$ cat config.mk
export PLATFORM = ihp-sg13g2
export DESIGN_NAME = bus_seq_arbiter
export DESIGN_NICKNAME = d
export VERILOG_FILES = /design/src/rtl/bus_pkg.sv /design/src/rtl/rr_arb2.sv /design/src/rtl/bus_seq_arbiter.sv
export SDC_FILE = /design/constraint.sdc
export NUM_CORES = 1
export LEC_CHECK = 0
export ABC_AREA = 1
export BUFFER_PORTS_ARGS = -buffer_cell sg13g2_buf_4
export CORE_MARGIN = 22
export CORE_UTILIZATION = 30
export CTS_BUF_LIST = sg13g2_buf_2
export CTS_CLUSTER_DIAMETER = 150
export DETAILED_ROUTE_END_ITERATION = 8
export PLACE_DENSITY = 0.55
export SETUP_SLACK_MARGIN = 0.3
export SLEW_MARGIN = 20
export SYNTH_ARGS = -nofsm -noshare
export SYNTH_HDL_FRONTEND = slang
export SYNTH_SLANG_ARGS = --single-unit
$ cat constraint.sdc
create_clock -name clk -period 1.2 [get_ports clk]
set_input_delay 0.06 -clock clk [delete_from_list [all_inputs] [get_ports clk]]
set_output_delay 0.06 -clock clk [all_outputs]
set_load 0.005 [all_outputs]
$ cat src/rtl/bus_pkg.sv
// Shared types and pin map for the external nibble-bus sequencer.
package bus_pkg;

  localparam int unsigned NIBBLE_W = 4;
  localparam int unsigned ADDR_W   = 12;
  localparam int unsigned HI_W     = ADDR_W - NIBBLE_W;
  localparam int unsigned CNT_W    = 3;

  // Bit positions on the uio pin bus
  localparam int unsigned NIB_LSB = 0;
  localparam int unsigned ALE_BIT = 4;
  localparam int unsigned WR_BIT  = 5;
  localparam int unsigned RD_BIT  = 6;
  localparam int unsigned GNT_BIT = 7;

  typedef enum logic [2:0] {
    ST_IDLE,
    ST_A0,
    ST_A1,
    ST_A2,
    ST_WR,
    ST_TURN,
    ST_RD,
    ST_DONE
  } state_t;

  typedef struct packed {
    logic                we;
    logic [ADDR_W-1:0]   addr;
    logic [NIBBLE_W-1:0] wdata;
  } req_t;

endpackage

$ cat src/rtl/rr_arb2.sv
// Two-way round-robin pick; the parent owns the last_grant register.
module rr_arb2 (
  input  logic [1:0] valid,
  input  logic       last_grant,
  input  logic       enable,
  output logic       grant,
  output logic       grant_id
);

  always_comb begin
    grant    = enable & (|valid);
    grant_id = valid[1];
    if (valid == 2'b11) grant_id = ~last_grant;
  end

endmodule

$ cat src/rtl/bus_seq_arbiter.sv
// Arbitrates CPU and loader onto the 4-bit uio memory bus and sequences
// each transaction as address nibbles, then a write or read data phase.
module bus_seq_arbiter
  import bus_pkg::*;
#(
  parameter int unsigned WAIT_STATES = 1,
  parameter bit          SKIP_HI     = 1'b1
) (
  input  logic                clk,
  input  logic                rst,
  input  logic                req0_valid,
  input  logic                req0_we,
  input  logic [ADDR_W-1:0]   req0_addr,
  input  logic [NIBBLE_W-1:0] req0_wdata,
  output logic                req0_ready,
  output logic [NIBBLE_W-1:0] req0_rdata,
  input  logic                req1_valid,
  input  logic                req1_we,
  input  logic [ADDR_W-1:0]   req1_addr,
  input  logic [NIBBLE_W-1:0] req1_wdata,
  output logic                req1_ready,
  output logic [NIBBLE_W-1:0] req1_rdata,
  input  logic [7:0]          uio_in,
  output logic [7:0]          uio_out,
  output logic [7:0]          uio_oe
);

  state_t            state, state_d;
  req_t              cur_q, cur_d;
  logic              gnt_q, gnt_d;
  logic              last_grant;
  logic [HI_W-1:0]   hi_reg;
  logic              hi_valid;
  logic [CNT_W-1:0]  cnt;
  logic              arb_grant, arb_id;
  logic              cnt_last, hi_match;
  logic [7:0]        pin_out_d, pin_oe_d;
  logic [3:0]        unused_pins;

  assign unused_pins = uio_in[7:4];

  rr_arb2 u_arb (
    .valid      ({req1_valid, req0_valid}),
    .last_grant (last_grant),
    .enable     (state == ST_IDLE),
    .grant      (arb_grant),
    .grant_id   (arb_id)
  );

  assign cnt_last = (cnt == CNT_W'(WAIT_STATES));
  assign hi_match = SKIP_HI && hi_valid && (cur_q.addr[ADDR_W-1:NIBBLE_W] == hi_reg);

  // Next state and the transaction latched at grant
  always_comb begin
    state_d = state;
    cur_d   = cur_q;
    gnt_d   = gnt_q;
    case (state)
      ST_IDLE: begin
        if (arb_grant) begin
          state_d     = ST_A0;
          gnt_d       = arb_id;
          cur_d.we    = arb_id ? req1_we    : req0_we;
          cur_d.addr  = arb_id ? req1_addr  : req0_addr;
          cur_d.wdata = arb_id ? req1_wdata : req0_wdata;
        end
      end
      ST_A0:   state_d = hi_match ? (cur_q.we ? ST_WR : ST_TURN) : ST_A1;
      ST_A1:   state_d = ST_A2;
      ST_A2:   state_d = cur_q.we ? ST_WR : ST_TURN;
      ST_WR:   if (cnt_last) state_d = ST_DONE;
      ST_TURN: state_d = ST_RD;
      ST_RD:   if (cnt_last) state_d = ST_DONE;
      ST_DONE: state_d = ST_IDLE;
      default: state_d = ST_IDLE;
    endcase
  end

  // Pin image for the state being entered, so pins register with the state
  always_comb begin
    pin_out_d = '0;
    pin_oe_d  = 8'hF0;
    if (state_d != ST_IDLE) pin_out_d[GNT_BIT] = gnt_d;
    case (state_d)
      ST_A0: begin
        pin_out_d[NIB_LSB +: NIBBLE_W] = cur_d.addr[NIBBLE_W-1:0];
        pin_out_d[ALE_BIT]             = 1'b1;
        pin_oe_d[NIB_LSB +: NIBBLE_W]  = '1;
      end
      ST_A1: begin
        pin_out_d[NIB_LSB +: NIBBLE_W] = cur_d.addr[2*NIBBLE_W-1:NIBBLE_W];
        pin_out_d[ALE_BIT]             = 1'b1;
        pin_oe_d[NIB_LSB +: NIBBLE_W]  = '1;
      end
      ST_A2: begin
        pin_out_d[NIB_LSB +: NIBBLE_W] = cur_d.addr[ADDR_W-1:2*NIBBLE_W];
        pin_out_d[ALE_BIT]             = 1'b1;
        pin_oe_d[NIB_LSB +: NIBBLE_W]  = '1;
      end
      ST_WR: begin
        pin_out_d[NIB_LSB +: NIBBLE_W] = cur_d.wdata;
        pin_out_d[WR_BIT]              = 1'b1;
        pin_oe_d[NIB_LSB +: NIBBLE_W]  = '1;
      end
      ST_RD:   pin_out_d[RD_BIT] = 1'b1;
      default: ;
    endcase
  end

  always_ff @(posedge clk) begin
    if (rst) begin
      state      <= ST_IDLE;
      cur_q      <= '0;
      gnt_q      <= 1'b0;
      last_grant <= 1'b1;
      hi_reg     <= '0;
      hi_valid   <= 1'b0;
      cnt        <= '0;
      uio_out    <= '0;
      uio_oe     <= 8'hF0;
      req0_ready <= 1'b0;
      req1_ready <= 1'b0;
      req0_rdata <= '0;
      req1_rdata <= '0;
    end else begin
      state   <= state_d;
      cur_q   <= cur_d;
      gnt_q   <= gnt_d;
      uio_out <= pin_out_d;
      uio_oe  <= pin_oe_d;
      if (state == ST_IDLE && arb_grant) last_grant <= arb_id;
      if (state == ST_A2) begin
        hi_reg   <= cur_q.addr[ADDR_W-1:NIBBLE_W];
        hi_valid <= 1'b1;
      end
      // Counts data-phase cycles; zero whenever a data phase is entered
      if ((state == ST_WR || state == ST_RD) && state_d == state) cnt <= cnt + CNT_W'(1);
      else cnt <= '0;
      req0_ready <= (state_d == ST_DONE) && !gnt_d;
      req1_ready <= (state_d == ST_DONE) && gnt_d;
      req0_rdata <= (state_d == ST_DONE && !gnt_d && !cur_q.we) ? uio_in[NIB_LSB +: NIBBLE_W] : '0;
      req1_rdata <= (state_d == ST_DONE && gnt_d && !cur_q.we) ? uio_in[NIB_LSB +: NIBBLE_W] : '0;
    end
  end

endmodule
$ cat ihp-sg13g2_excerpts/config.mk
# From ihp-sg13g2/config.mk (excerpt)
# A value set with ?= is a default, which the design's own settings replace.
export DONT_USE_CELLS += \
sg13g2_lgcp_1 \
sg13g2_sighold \
sg13g2_slgcp_1 \
sg13g2_dfrbp_2
export MIN_ROUTING_LAYER    ?= Metal2
export MAX_ROUTING_LAYER    ?= Metal5
$ cat ihp-sg13g2_excerpts/tech.lef
# From ihp-sg13g2/lef/sg13g2_tech.lef (excerpt)
LAYER Metal1
  TYPE ROUTING ;
  DIRECTION HORIZONTAL ;
  PITCH 0.42 ;
  WIDTH 0.16 ;
END Metal1
LAYER Metal2
  TYPE ROUTING ;
  DIRECTION VERTICAL ;
  PITCH 0.48 ;
  WIDTH 0.20 ;
END Metal2
LAYER Metal3
  TYPE ROUTING ;
  DIRECTION HORIZONTAL ;
  PITCH 0.42 ;
  WIDTH 0.20 ;
END Metal3
LAYER Metal4
  TYPE ROUTING ;
  DIRECTION VERTICAL ;
  PITCH 0.48 ;
  WIDTH 0.20 ;
END Metal4
LAYER Metal5
  TYPE ROUTING ;
  DIRECTION HORIZONTAL ;
  PITCH 0.42 ;
  WIDTH 0.20 ;
END Metal5
# From ihp-sg13g2/lef/sg13g2_stdcell.lef (excerpt)
SITE CoreSite
  CLASS CORE ;
  SIZE 0.48 BY 3.78 ;
END CoreSite
$ cat ihp-sg13g2_excerpts/setRC.tcl
# From ihp-sg13g2/setRC.tcl (excerpt)
# Resistance in kohm and capacitance in pF, per um of wire. Final timing uses extracted values instead.
set_layer_rc -layer Metal2 -resistance 2.53519E-03 -capacitance 1.69121E-04
set_layer_rc -layer Metal3 -resistance 1.54329E-03 -capacitance 1.82832E-04
set_layer_rc -layer Metal4 -resistance 6.31424E-04 -capacitance 1.66454E-04
set_layer_rc -layer Metal5 -resistance 6.84051E-04 -capacitance 8.57431E-05
set_wire_rc -signal -resistance 2.07259E-03 -capacitance 1.73072E-04
set_wire_rc -clock -resistance 2.48603E-03 -capacitance 1.44812E-04
$ cat ihp-sg13g2_excerpts/cells.lib
/* Parts of the Liberty data used for synthesis and timing (excerpt, values as in the source).
   Cells: for some kinds of gate, the type with the most instances after synthesis (run 1). It also
   covers part of the worst setup path after layout (run 1). Some of that path's arcs have their
   delay table, with only the index points near the path's slews and loads. Further tables are
   examples, with their first few index points only. Other cells, attributes and tables are omitted.
   */
/* ihp-sg13g2/lib/sg13g2_stdcell_typ_1p20V_25C.lib */
library (sg13g2_stdcell_typ_1p20V_25C) {
  delay_model : table_lookup;
  capacitive_load_unit (1,pf);
  leakage_power_unit : "1pW";
  time_unit : "1ns";
  voltage_unit : "1V";
  nom_temperature : 25;
  nom_voltage : 1.2;
  operating_conditions (sg13g2_stdcell_typ_1p20V_25C) {
    process : 1;
    temperature : 25;
    voltage : 1.2;
  }
  lu_table_template (TIMING_DELAY_7x7ds1) {
    variable_1 : input_net_transition;
    variable_2 : total_output_net_capacitance;
  }
  power_lut_template (passive_POWER_7x1ds1) {
    variable_1 : input_transition_time;
  }
  cell (sg13g2_and2_2) {
    area : 10.8864;
    pin (X) {
      direction : "output";
      function : "(A*B)";
      timing () {
        related_pin : "B";
        timing_sense : positive_unate;
        timing_type : combinational;
        cell_rise (TIMING_DELAY_7x7ds1) {
          index_1 ("0.0186, 0.0966");
          index_2 ("0.001, 0.0468, 0.078");
          values ( \
            "0.0863817, 0.164218, 0.208246", \
            "0.119986, 0.198528, 0.24261" \
          );
        }
      }
    }
    pin (A) {
      direction : "input";
      capacitance : 0.00253864;
    }
    pin (B) {
      direction : "input";
      capacitance : 0.00255322;
    }
  }
  cell (sg13g2_buf_8) {
    area : 23.5872;
    pin (X) {
      direction : "output";
      function : "A";
      timing () {
        related_pin : "A";
        timing_sense : positive_unate;
        timing_type : combinational;
        cell_rise (TIMING_DELAY_7x7ds1) {
          index_1 ("0.0186, 0.0966");
          index_2 ("0.001, 0.1872");
          values ( \
            "0.0558704, 0.128711", \
            "0.0936785, 0.167695" \
          );
        }
      }
    }
    pin (A) {
      direction : "input";
      capacitance : 0.00856578;
    }
  }
  cell (sg13g2_dfrbpq_1) {
    area : 48.9888;
    cell_leakage_power : 510.516;
    pin (Q) {
      direction : "output";
      function : "IQ";
    }
    pin (CLK) {
      direction : "input";
      capacitance : 0.00276968;
      internal_power () {
        rise_power (passive_POWER_7x1ds1) {
          index_1 ("0.0186, 0.0966");
          values ( \
            "0.0110468, 0.0106605" \
          );
        }
      }
    }
    pin (D) {
      direction : "input";
      capacitance : 0.00141962;
    }
    pin (RESET_B) {
      direction : "input";
      capacitance : 0.00508666;
    }
    ff (IQ,IQN) {
      clear : "RESET_B'";
      clocked_on : "CLK";
      next_state : "D";
    }
  }
  cell (sg13g2_dfrbpq_2) {
    area : 50.8032;
    pin (Q) {
      direction : "output";
      function : "IQ";
      timing () {
        related_pin : "CLK";
        timing_sense : non_unate;
        timing_type : rising_edge;
        cell_fall (TIMING_DELAY_7x7ds1) {
          index_1 ("0.0186, 0.0966, 0.174");
          index_2 ("0.001, 0.0468");
          values ( \
            "0.166796, 0.229169", \
            "0.204373, 0.266674", \
            "0.229688, 0.291984" \
          );
        }
      }
    }
    pin (CLK) {
      direction : "input";
      capacitance : 0.00277906;
    }
    pin (D) {
      direction : "input";
      capacitance : 0.00142328;
    }
    pin (RESET_B) {
      direction : "input";
      capacitance : 0.00513072;
    }
    ff (IQ,IQN) {
      clear : "RESET_B'";
      clocked_on : "CLK";
      next_state : "D";
    }
  }
  cell (sg13g2_inv_1) {
    area : 5.4432;
    cell_leakage_power : 63.0032;
    pin (Y) {
      direction : "output";
      function : "!(A)";
    }
    pin (A) {
      direction : "input";
      capacitance : 0.00286745;
    }
  }
  cell (sg13g2_nand2_1) {
    area : 7.2576;
    cell_leakage_power : 81.2456;
    pin (Y) {
      direction : "output";
      function : "!(A*B)";
    }
    pin (A) {
      direction : "input";
      capacitance : 0.00288593;
    }
    pin (B) {
      direction : "input";
      capacitance : 0.00297812;
    }
  }
  cell (sg13g2_nand3_1) {
    area : 9.072;
    pin (Y) {
      direction : "output";
      function : "!(A*B*C)";
      timing () {
        related_pin : "A";
        timing_sense : negative_unate;
        timing_type : combinational;
        cell_fall (TIMING_DELAY_7x7ds1) {
          index_1 ("0.0186, 0.0966");
          index_2 ("0.001, 0.0234, 0.039");
          values ( \
            "0.0439296, 0.180243, 0.273306", \
            "0.0694206, 0.217081, 0.310674" \
          );
        }
      }
    }
    pin (A) {
      direction : "input";
      capacitance : 0.00287977;
    }
    pin (B) {
      direction : "input";
      capacitance : 0.00300949;
    }
    pin (C) {
      direction : "input";
      capacitance : 0.00297917;
    }
  }
  cell (sg13g2_nor2_1) {
    area : 7.2576;
    cell_leakage_power : 82.9235;
    pin (Y) {
      direction : "output";
      function : "!(A+B)";
    }
    pin (A) {
      direction : "input";
      capacitance : 0.00304068;
    }
    pin (B) {
      direction : "input";
      capacitance : 0.00291906;
    }
  }
  cell (sg13g2_nor2b_1) {
    area : 9.072;
    pin (Y) {
      direction : "output";
      function : "!(A+!B_N)";
      timing () {
        related_pin : "B_N";
        timing_sense : positive_unate;
        timing_type : combinational;
        cell_rise (TIMING_DELAY_7x7ds1) {
          index_1 ("0.0186, 0.0966");
          index_2 ("0.001, 0.0234, 0.039");
          values ( \
            "0.0718906, 0.203199, 0.292994", \
            "0.105429, 0.236985, 0.327056" \
          );
        }
      }
    }
    pin (A) {
      direction : "input";
      capacitance : 0.00292348;
    }
    pin (B_N) {
      direction : "input";
      capacitance : 0.00226593;
    }
  }
  cell (sg13g2_o21ai_1) {
    area : 9.072;
    cell_leakage_power : 126.64;
    pin (Y) {
      direction : "output";
      function : "!((A1+A2)*B1)";
    }
    pin (A1) {
      direction : "input";
      capacitance : 0.00337155;
    }
    pin (A2) {
      direction : "input";
      capacitance : 0.0033406;
    }
    pin (B1) {
      direction : "input";
      capacitance : 0.00320963;
    }
  }
}
# Use of the excerpt's cells after synthesis (run 1)
# lib_cell count area_um2
set synth_cells_by_type {}
lappend synth_cells_by_type {dfrbpq_1 49 2400.5}
lappend synth_cells_by_type {nor2_1 40 290.3}
lappend synth_cells_by_type {nand2_1 39 283.0}
lappend synth_cells_by_type {inv_1 27 147.0}
lappend synth_cells_by_type {o21ai_1 24 217.7}
lappend synth_cells_by_type {nand3_1 18 163.3}
lappend synth_cells_by_type {nor2b_1 9 81.6}
lappend synth_cells_by_type {buf_8 1 23.6}
lappend synth_cells_by_type {{other types (21)} 85 854.6}
lappend synth_cells_by_type {{all cells} 292 4461.6}

# Worst setup path after layout (run 1), arc by arc
# Loads are pin plus wire capacitance. Wire resistance can move a delay away from a plain table lookup.
dict set report layout_launch {
  kind {reg-to-reg}
  launch_clock_arrival_ns 0.2726
}
# lib_cell arc edges input_wire_delay_ns input_slew_ns fanout load_cap_pF arc_delay_ns
set layout_arcs {}
lappend layout_arcs {dfrbpq_2 CLK->Q rise->fall 0.0000 0.0786 3 0.0101 0.2081}
lappend layout_arcs {buf_1 A->X fall->fall 0.0001 0.0292 1 0.0081 0.0747}
lappend layout_arcs {nor3_2 B->Y fall->rise 0.0001 0.0342 1 0.0034 0.0806}
lappend layout_arcs {and2_2 B->X rise->rise 0.0000 0.0630 3 0.0257 0.1475}
lappend layout_arcs {buf_2 A->X rise->rise 0.0003 0.0682 1 0.0103 0.0941}
lappend layout_arcs {buf_8 A->X rise->rise 0.0001 0.0337 6 0.0460 0.0806}
lappend layout_arcs {nand3_1 A->Y rise->fall 0.0007 0.0354 1 0.0068 0.0852}
lappend layout_arcs {o21ai_1 B1->Y fall->rise 0.0001 0.0791 2 0.0100 0.0818}
lappend layout_arcs {nor2_1 B->Y rise->fall 0.0001 0.1307 1 0.0069 0.0709}
lappend layout_arcs {nor3_2 B->Y fall->rise 0.0000 0.0475 1 0.0073 0.1020}
lappend layout_arcs {nor2b_1 B_N->Y rise->rise 0.0001 0.0842 1 0.0041 0.1184}
lappend layout_arcs {nor2b_1 A->Y rise->fall 0.0000 0.0549 1 0.0020 0.0345}
dict set report layout_capture {
  arrival_time_ns 1.4526
  t_required_ns 1.3702
  setup_slack_ns -0.0824
}

==> flow_summary.toml, run 1 <==
[sta]
fin_crit_ps = 1280
worst_pin_slew_ps = 203
finalCritPeriodShare = 1.07
maxSlewHeadroom = 0.919
drv_fanout = 0
rsz0062_at_grt = "true"
finalSetupViolations = 16
hold_viol_final = 0
finalWorstSetupSlack_ps = -82.5
maxSlewViolCount = 0
fin_skew_ps = 10.0
fmax_ghz = 0.780

[critical_path]
worst-path-max-fanout = 6
critPathRequiredTime_ps = 1370
worst-path-buf-inv = 3
cp.arrival_ps = 1450
crit_type = "register to register"
cp_slowest_cell = "dfrbpq_2"
end_kind = "register"
startpoint_type = "register"
critPathTopFamily = "simple AND/OR/NAND/NOR gates"
cp_slowest_stage_delay_ps = 210
crit_chain = "buf_1 -> nor3_2 -> and2_2 -> buf_2 -> buf_8 -> nand3_1 -> o21ai_1 -> nor2_1 -> nor3_2 -> nor2b_1 -> nor2b_1"

[placement]
hpwl_um = 7900
place_ws_ps = -64.7
place.gp.congestion = 0.548
place_inst = 459
io_buffers = 63

[cts]
cts_buffer_depth = 2
clk_pin_slew_ps = 80
cts_root_buf = "buf_2"
cts_tree = "done"
htree_num_levels = 3
cts_buffers = 9
cts_sinks = 49
clk_latency_ps = 280

[synthesis]
synth.avg_cell_area_um2 = 15.3
yosysSeqAreaShare = 0.538
syn_area_mm2 = 0.00446
yosysUniqueCellTypes = 29
ys.warnings.count = 1
postSynthRegisterBits = 49
syn_inst = 292

[global_routing]
grt_antenna_before_repair = 0
grt_pass1_vias = 2469
grt_max_degree = 9
grt_usage = 0.0508
grt_pass1_wl_um = 15700
overflow = 0

[floorplan]
die_h_um = 166
die-area_mm2 = 0.0275
num_rows = 32
fp.coreArea_mm2 = 0.0147
nWellTaps = 0
die_x_um = 166
initial_core_util = 0.304
io_pins = 72

[routing]
routedWlPerCell_um = 20.4
wl_um = 10200
viasPerCell = 4.65
route.vias.total = 2336
route.detailed.drc = 0
dr.pass1.iters = 4
drtAntennaViolNets = 0
first_iter_violations = 57

[final_layout]
n_antenna_cell = 0
post-route-util = 0.487
layout_common_cells = "65 x buf_4, 58 x buf_1, 53 x tiehi"
largest_reg_flops = 13
layout-drive-gt1-share = 0.359
nets = 543
n_fill_cell = 895
area_delta_synth_final_pct = 60.3
stdcell_count = 502
final_common_cell = "buf_4"

[power]
finalPower_w = 0.00519
total_leakage_power_nw = 518
ir_worst_vdd_uv = 12400
powerDensity_mw_per_mm2 = 726

[worst_hold_path]
hp-class = "primary input to register"

[run]
cap_viol_max_count = 0

[run_status]
outcome = "complete, but fails checks"
violations = "setup timing"
path summary, 6_finish.rpt:
| check | from | to | slack, ps | cells past startpoint |
|---|---|---|---|---|
| max | state[2]$_SDFF_PP0_ | uio_out[3]$_SDFF_PP0_ | -80 | 11 |
| min | rst | last_grant$_SDFFE_PP1P_ | 50 | 3 |
| max reg2reg | state[2]$_SDFF_PP0_ | uio_out[3]$_SDFF_PP0_ | -80 | 11 |
| min reg2reg | cnt[0]$_SDFF_PP0_ | cnt[0]$_SDFF_PP0_ | 310 | 1 |
cells by family after synthesis:
family          count (synthesis)  share of synthesized area
xor+xnor                        5                     0.0163
simple gates                  142                      0.269
other cells                     1                    0.00163
buf+inv                        50                     0.0789
flops                          49                      0.538
compound gates                 45                     0.0964
Yosys cell counts:
cell       n  share of area
xnor2_1    4          0.013
nand2b_1   2         0.0041
nor2_2     3         0.0073
a221oi_1   1         0.0033
nor2_1    40          0.065
buf_8      1         0.0053
inv_2      5         0.0081
dfrbpq_1  49           0.54
a21oi_2    3         0.0098
buf_4      2         0.0065
a21oi_1   17          0.035
nand2_2   10          0.024
o21ai_1   24          0.049
buf_2      2         0.0041
nor2b_2    2         0.0057
inv_4      1         0.0024
nand2_1   39          0.063
xor2_1     1         0.0033
inv_1     27          0.033
tiehi      1         0.0016
nor3_2     2         0.0073
and2_1     1         0.0020
buf_1     12          0.020
nand3_1   18          0.037
nor2b_1    9          0.018
and3_1     1         0.0028
nor3_1    13          0.026
nor4_1     1         0.0024
nand3b_1   1         0.0028
metrics by stage:
step | hold WS (ps) | instance area [um2] | TNS [ps]
after floorplan | 118 | 4880 | 0
after global placement | 225 | 6190 | -313
after detailed placement | 228 | 6190 | -349
after CTS | 5.17 | 6760 | -282
after global routing | 36.1 | 7150 | -2210
final | 54.2 | 7150 | -616
what timing repair did:
action,4_1_cts,5_1_grt
resized for setup,49,36
pin swaps,11,11
hold buffers,6,1
endpoints found under the hold margin,10,1
endpoints found under the setup margin,43,48
setup buffers,13,7
power by group:
part           total (W)  internal, W  switching, W
logic            0.00200      0.00112      0.000881
clock network   0.000535     0.000167      0.000368
registers        0.00266      0.00256     0.0000984
total            0.00519      0.00385       0.00135
cell type report:
cell class	instances	area, um2	area share
sequential	49	2420	0.339
timing repair buffer	159	2140	0.299
multi-input combinational	192	1870	0.261
tie	53	385	0.0538
inverter	33	214	0.0299
clock buffer	9	81.6	0.0114
clock inverter	7	38.1	0.00533
worst register-to-register path, stage delays in order, from the launching register on:
cell and delay (ps):
dfrbpq_2 210, buf_1 70, nor3_2 80, and2_2 150, buf_2 90, buf_8 80, nand3_1 90, o21ai_1 80
nor2_1 70, nor3_2 100, nor2b_1 120, nor2b_1 30
metal layers:
layer,routed length [um],vias up,GRT usage,part of all wire
Metal3,4420,22,0.0795,0.43
Metal4,141,0,0,0.014
Metal5,0,-,0,0
Metal1,-,1326,-,-
Metal2,5690,988,0.129,0.56
(Power assumes the default switching activity.)
==> run 2, diff against run 1 <==
--- a/config.mk
+++ b/config.mk
@@ -7,12 +7,13 @@
 export LEC_CHECK = 0
 export ABC_AREA = 1
 export BUFFER_PORTS_ARGS = -buffer_cell sg13g2_buf_4
+export CELL_PAD_IN_SITES_DETAIL_PLACEMENT = 1
+export CELL_PAD_IN_SITES_GLOBAL_PLACEMENT = 2
 export CORE_MARGIN = 22
 export CORE_UTILIZATION = 30
-export CTS_BUF_LIST = sg13g2_buf_2
 export CTS_CLUSTER_DIAMETER = 150
 export DETAILED_ROUTE_END_ITERATION = 8
-export PLACE_DENSITY = 0.55
+export PLACE_DENSITY = 0.78
 export SETUP_SLACK_MARGIN = 0.3
 export SLEW_MARGIN = 20
 export SYNTH_ARGS = -nofsm -noshare
==> flow_summary.toml, run 2 (same netlist as run 1, synthesis figures left out) <==
[run_status]
outcome = "complete, but fails checks"
violations = "setup timing"

[global_routing]
grt_max_degree = 9
grt_usage = 0.0546
grt_pass1_wl_um = 17000
overflow = 0
grt_antenna_before_repair = 0
grt_pass1_vias = 2558

[final_layout]
largest_reg_flops = 13
post-route-util = 0.489
final_common_cell = "buf_4"
nets = 537
n_fill_cell = 1028
multi_input_area_mm2 = 0.00189
area_delta_synth_final_pct = 61.1
layout-drive-gt1-share = 0.379
regArea_mm2 = 0.00242
n_antenna_cell = 0
stdcell_count = 496
layout_common_cells = "77 x buf_4, 53 x tiehi, 51 x buf_1"

[routing]
route.detailed.drc = 0
routed.top_layer = "Metal4"
first_iter_violations = 78
drtAntennaViolNets = 0
routedWlPerCell_um = 22.3
wl_metal2_um = 6600
viasPerCell = 4.58
dr_wl_metal4_um = 98
wl_um = 11000
dr.pass1.iters = 4
route.vias.total = 2274
wl_metal3_um = 4340

[critical_path]
ff2ff_path_depth = 11
critPathRequiredTime_ps = 1310
crit_chain = "buf_8 -> buf_16 -> nor2b_2 -> inv_2 -> nand3b_1 -> a21oi_2 -> nand3_1 -> buf_4 -> nor3_2 -> nor2b_1 -> nor2b_1"
r2r-start = "state[1]$_SDFF_PP0_"
r2r_end = "uio_out[0]$_SDFF_PP0_"
worst-path-max-fanout = 4
critPathTopFamily = "simple AND/OR/NAND/NOR gates"
end_kind = "register"
startpoint_type = "register"
cp_slowest_cell = "dfrbpq_2"
cp_slowest_stage_delay_ps = 210
worst-path-buf-inv = 4
crit_path_frequent_cell = "nor2b_1"
r2r_slack_ps = -6
crit_type = "register to register"
cp.arrival_ps = 1320

[placement]
io_buffers = 63
place_inst = 446
place.gp.congestion = 0.540
hpwl_um = 8570
place_ws_ps = -68.2

[floorplan]
io_pins = 72
num_rows = 32
nWellTaps = 0
die-area_mm2 = 0.0275
initial_core_util = 0.304
die_x_um = 166
die_h_um = 166
fp.coreArea_mm2 = 0.0147

[cts]
cts_sinks = 49
cts_tree = "done"
cts_buffers = 9
htree_num_levels = 3
clk_latency_ps = 240
clk_pin_slew_ps = 50
cts_root_buf = "buf_4"
cts_buffer_depth = 2

[sta]
fin_crit_ps = 1210
finalSetupViolations = 1
fmax_ghz = 0.829
rsz0062_at_grt = "true"
drv_fanout = 0
worst_pin_slew_ps = 203
finalCritPeriodShare = 1.00
maxSlewHeadroom = 0.919
finalWorstSetupSlack_ps = -5.73
holdWs_ps = 47.4
hold_viol_final = 0
fin_skew_ps = 6.36
maxSlewViolCount = 0

[worst_hold_path]
hold_start = "req0_we"
whs_endpoint = "cur_q[16]$_SDFFE_PP0P_"
whs_path_depth = 3
hp-class = "primary input to register"

[run]
cap_viol_max_count = 0

[power]
ir_worst_vdd_uv = 9250
finalPower_w = 0.00549
powerDensity_mw_per_mm2 = 764
total_leakage_power_nw = 474
==> run 2: cell types whose count changed in the layout (fill, tap and decap cells not counted), sizes merged <==
cell	before	now
buf	161	156
dlygate4sd3	7	6
==> run 2: worst max-delay path by stage <==
stage                           startpoint                     to  cells after the start
global route          cur_q[11]$_SDFF_PP0_  uio_out[0]$_SDFF_PP0_                     10
detailed placement  hi_reg[3]$_SDFFE_PP0P_  uio_out[1]$_SDFF_PP0_                      9
global placement       state[2]$_SDFF_PP0_  uio_out[0]$_SDFF_PP0_                     10
finish                 state[1]$_SDFF_PP0_  uio_out[0]$_SDFF_PP0_                     11
floorplan              cur_q[8]$_SDFF_PP0_  uio_out[0]$_SDFF_PP0_                     12
CTS                   cur_q[11]$_SDFF_PP0_  uio_out[1]$_SDFF_PP0_                     10
==> run 2: repair_timing <==
item / CTS / global route
hold buffers: 5 / 1
hold endpoints to repair: 10 / 1
pin swaps: 16 / 20
gates resized for setup: 58 / 38
endpoints found under the setup margin: 46 / 48
gates cloned: 0 / 0
setup buffers: 21 / 7
==> run 2: tightest hold or removal path: cells and delay by family <==
kind,cells,cell delay (ps)
buffers and inverters,1,60
AOI/OAI and AO/OA,2,130
==> run 2: area by class of cell <==
class	instances	share of cell area
Timing Repair Buffer	153	0.292
Inverter	33	0.0308
Multi-Input combinational cell	192	0.263
Tie cell	53	0.0535
Clock inverter	7	0.00530
Sequential cell	49	0.337
Clock buffer	9	0.0182
==> run 2: power by group <==
group | internal (W) | total [W] | switching [W]
Combinational | 0.00122 | 0.00214 | 0.000925
Clock | 0.000294 | 0.000668 | 0.000374
Sequential | 0.00258 | 0.00268 | 0.000102
Total | 0.00409 | 0.00549 | 0.00140
==> run 2: layer usage <==
metal | vias up | global-route usage
Metal1 | 1316 | -
Metal2 | 941 | 0.146
Metal3 | 17 | 0.0800
Metal4 | 0 | 0
Metal5 | - | 0
==> run 2: per-stage QoR <==
stage	TNS, ps	instance area (um2)
global placement	-113	6090
finish	-5.73	7190
CTS	-140	6860
global route	-782	7190
detailed placement	-299	6090
floorplan	0	4880
==> run 3, diff against run 2 <==
--- a/config.mk
+++ b/config.mk
@@ -13,7 +13,7 @@
 export CORE_UTILIZATION = 30
 export CTS_CLUSTER_DIAMETER = 150
 export DETAILED_ROUTE_END_ITERATION = 8
-export PLACE_DENSITY = 0.78
+export PLACE_DENSITY = 0.81
 export SETUP_SLACK_MARGIN = 0.3
 export SLEW_MARGIN = 20
 export SYNTH_ARGS = -nofsm -noshare
==> constraint.sdc (replaced) <==
create_clock -name clk -period 1.08 [get_ports clk]
set_input_delay 0.054 -clock clk [delete_from_list [all_inputs] [get_ports clk]]
set_output_delay 0.054 -clock clk [all_outputs]
set_load 0.005 [all_outputs]
==> flow_summary.toml, run 3 (same netlist as run 1, synthesis figures left out) <==
[critical_path]
critPathRequiredTime_ps = 1190
cp.arrival_ps = 1350
r2r_end = "cnt[2]$_SDFF_PP0_"
worst-path-max-fanout = 3
startpoint = "state[1]$_SDFF_PP0_"
ff2ff_path_depth = 12
startpoint_type = "register"
crit_type = "register to register"
r2r_slack_ps = -160
cp-endpoint = "cnt[2]$_SDFF_PP0_"
end_kind = "register"
r2r-start = "state[1]$_SDFF_PP0_"

[cts]
cts_tree = "done"
cts_buffer_depth = 2
cts_buffers = 9
htree_num_levels = 3
cts_root_buf = "buf_4"
clk_pin_slew_ps = 50
cts_sinks = 49
clk_latency_ps = 230

[power]
ir_worst_vdd_uv = 6770
p_int_w = 0.00443
total_leakage_power_nw = 459
switching_share = 0.266
powerDensity_mw_per_mm2 = 827
clkPwrFrac = 0.126
seqPwrFrac = 0.494
switchingPower_w = 0.00161
comb_power_share = 0.380

[routing]
viasPerCell = 4.67
route.vias.total = 2469
first_iter_violations = 53
wl_metal3_um = 4600
drtAntennaViolNets = 0
routedWlPerCell_um = 22.5
dr_wl_metal4_um = 168
wl_metal2_um = 7140
wl_um = 11900
route.detailed.drc = 0
dr.pass1.iters = 4

[global_routing]
grt_pass1_wl_um = 18100
grt_pass1_vias = 2726
overflow = 0
grt_antenna_before_repair = 0
grt_max_degree = 9
grt_usage = 0.0577

[final_layout]
final_common_cell = "buf_1"
nets = 570
layout_common_cells = "88 x buf_1, 74 x buf_4, 53 x tiehi"
largest_reg_flops = 13
area_delta_synth_final_pct = 63.6
layout-drive-gt1-share = 0.348
post-route-cell-area_mm2 = 0.00730
n_antenna_cell = 0

[placement]
placed_area_mm2 = 0.00621
place.gp.congestion = 0.520
io_buffers = 63
hpwl_um = 8940

[worst_hold_path]
hp-class = "primary input to register"
hold_start = "req0_we"

[floorplan]
nWellTaps = 0
io_pins = 72
die_h_um = 166
die_x_um = 166
fp.coreArea_mm2 = 0.0147
die-area_mm2 = 0.0275
initial_core_util = 0.304
num_rows = 32

[sta]
finalWorstSetupSlack_ps = -158
worst_pin_slew_ps = 218
fmax_ghz = 0.808
maxSlewHeadroom = 0.913
fin_crit_ps = 1240
maxSlewViolCount = 0
drv_fanout = 0
hold_viol_final = 0
fin_skew_ps = 7.96
rsz0062_at_grt = "true"
finalSetupViolations = 26
finalCritPeriodShare = 1.15
holdWs_ps = 39.9

[run_status]
outcome = "complete, but fails checks"
violations = "setup timing"

[run]
cap_viol_max_count = 0
[run 3: cell count changes in the layout (fill, tap and decap cells not counted), moves of 3 or more]
| cell | delta |
|---|---|
| nor2_1 | -5 |
| nor2_2 | +5 |
| buf_4 | -3 |
| buf_16 | -3 |
| buf_1 | +37 |
| nor2b_1 | +3 |
| nor2b_2 | -3 |
[run 3: worst min path at each step]
stage,to,slack [ps],cells after the start
floorplan,state[2]$_SDFF_PP0_,110,1
global placement,req0_rdata[3]$_SDFF_PP0_,220,3
detailed placement,req1_rdata[1]$_SDFF_PP0_,220,3
CTS,cur_q[16]$_SDFFE_PP0P_,20,3
global route,cur_q[16]$_SDFFE_PP0P_,20,3
finish,cur_q[16]$_SDFFE_PP0P_,40,3
[run 3: power by group through the flow]
stage / Combinational, W / Clock [W] / Sequential (W)
floorplan: 0.000897 / 0 / 0.00298
global placement: 0.00158 / 0 / 0.00299
detailed placement: 0.00162 / 0 / 0.00300
CTS: 0.00204 / 0.000789 / 0.00297
global route: 0.00250 / 0.000854 / 0.00300
finish: 0.00230 / 0.000760 / 0.00298
[run 3: through the flow]
step                      setup WS (ps)   util  setup TNS (ps)  cells  total power, W
after CTS                          -139  0.477           -1970    516         0.00580
after global routing               -240  0.497           -4890    529         0.00636
after floorplan                    53.5      -               0    344         0.00388
after detailed placement           -221  0.423           -2980    466         0.00462
after global placement             -200  0.423           -2350    466         0.00457
final                              -158  0.497           -2630    529         0.00604
[run 3: layout make-up]
cell class                      instances  area, um2
Fill cell                            1044       7390
Sequential cell                        49       2420
Timing Repair Buffer                  186       2220
Multi-Input combinational cell        192       1890
Tie cell                               53        385
Inverter                               33        212
Clock buffer                            9        131
Clock inverter                          7       38.1
[run 3: routing by layer]
metal,vias to the layer above,GRT usage,part of all wire
Metal4,0,0,0.014
Metal1,1383,-,-
Metal3,30,0.0853,0.39
Metal5,-,0,0
Metal2,1056,0.154,0.60
[run 3: timing repair]
| item | in CTS | in global routing |
|---|---|---|
| pin swaps | 21 | 24 |
| setup buffers | 28 | 13 |
| hold buffers | 6 | 0 |
| gates cloned | 0 | 0 |
| setup endpoints to repair | 49 | 49 |
| resized for setup | 54 | 34 |
| hold endpoints to repair | 11 | 0 |
[run 3: critical path: stages (launching register included)]
cell and delay (ps):
dfrbpq_2 210, buf_8 80, nor2b_1 80, inv_2 50, nor2_2 40, inv_1 50
and3_1 140, nand2_2 70, buf_2 90, inv_2 30, nand3_1 140, buf_1 110
nor2_1 50
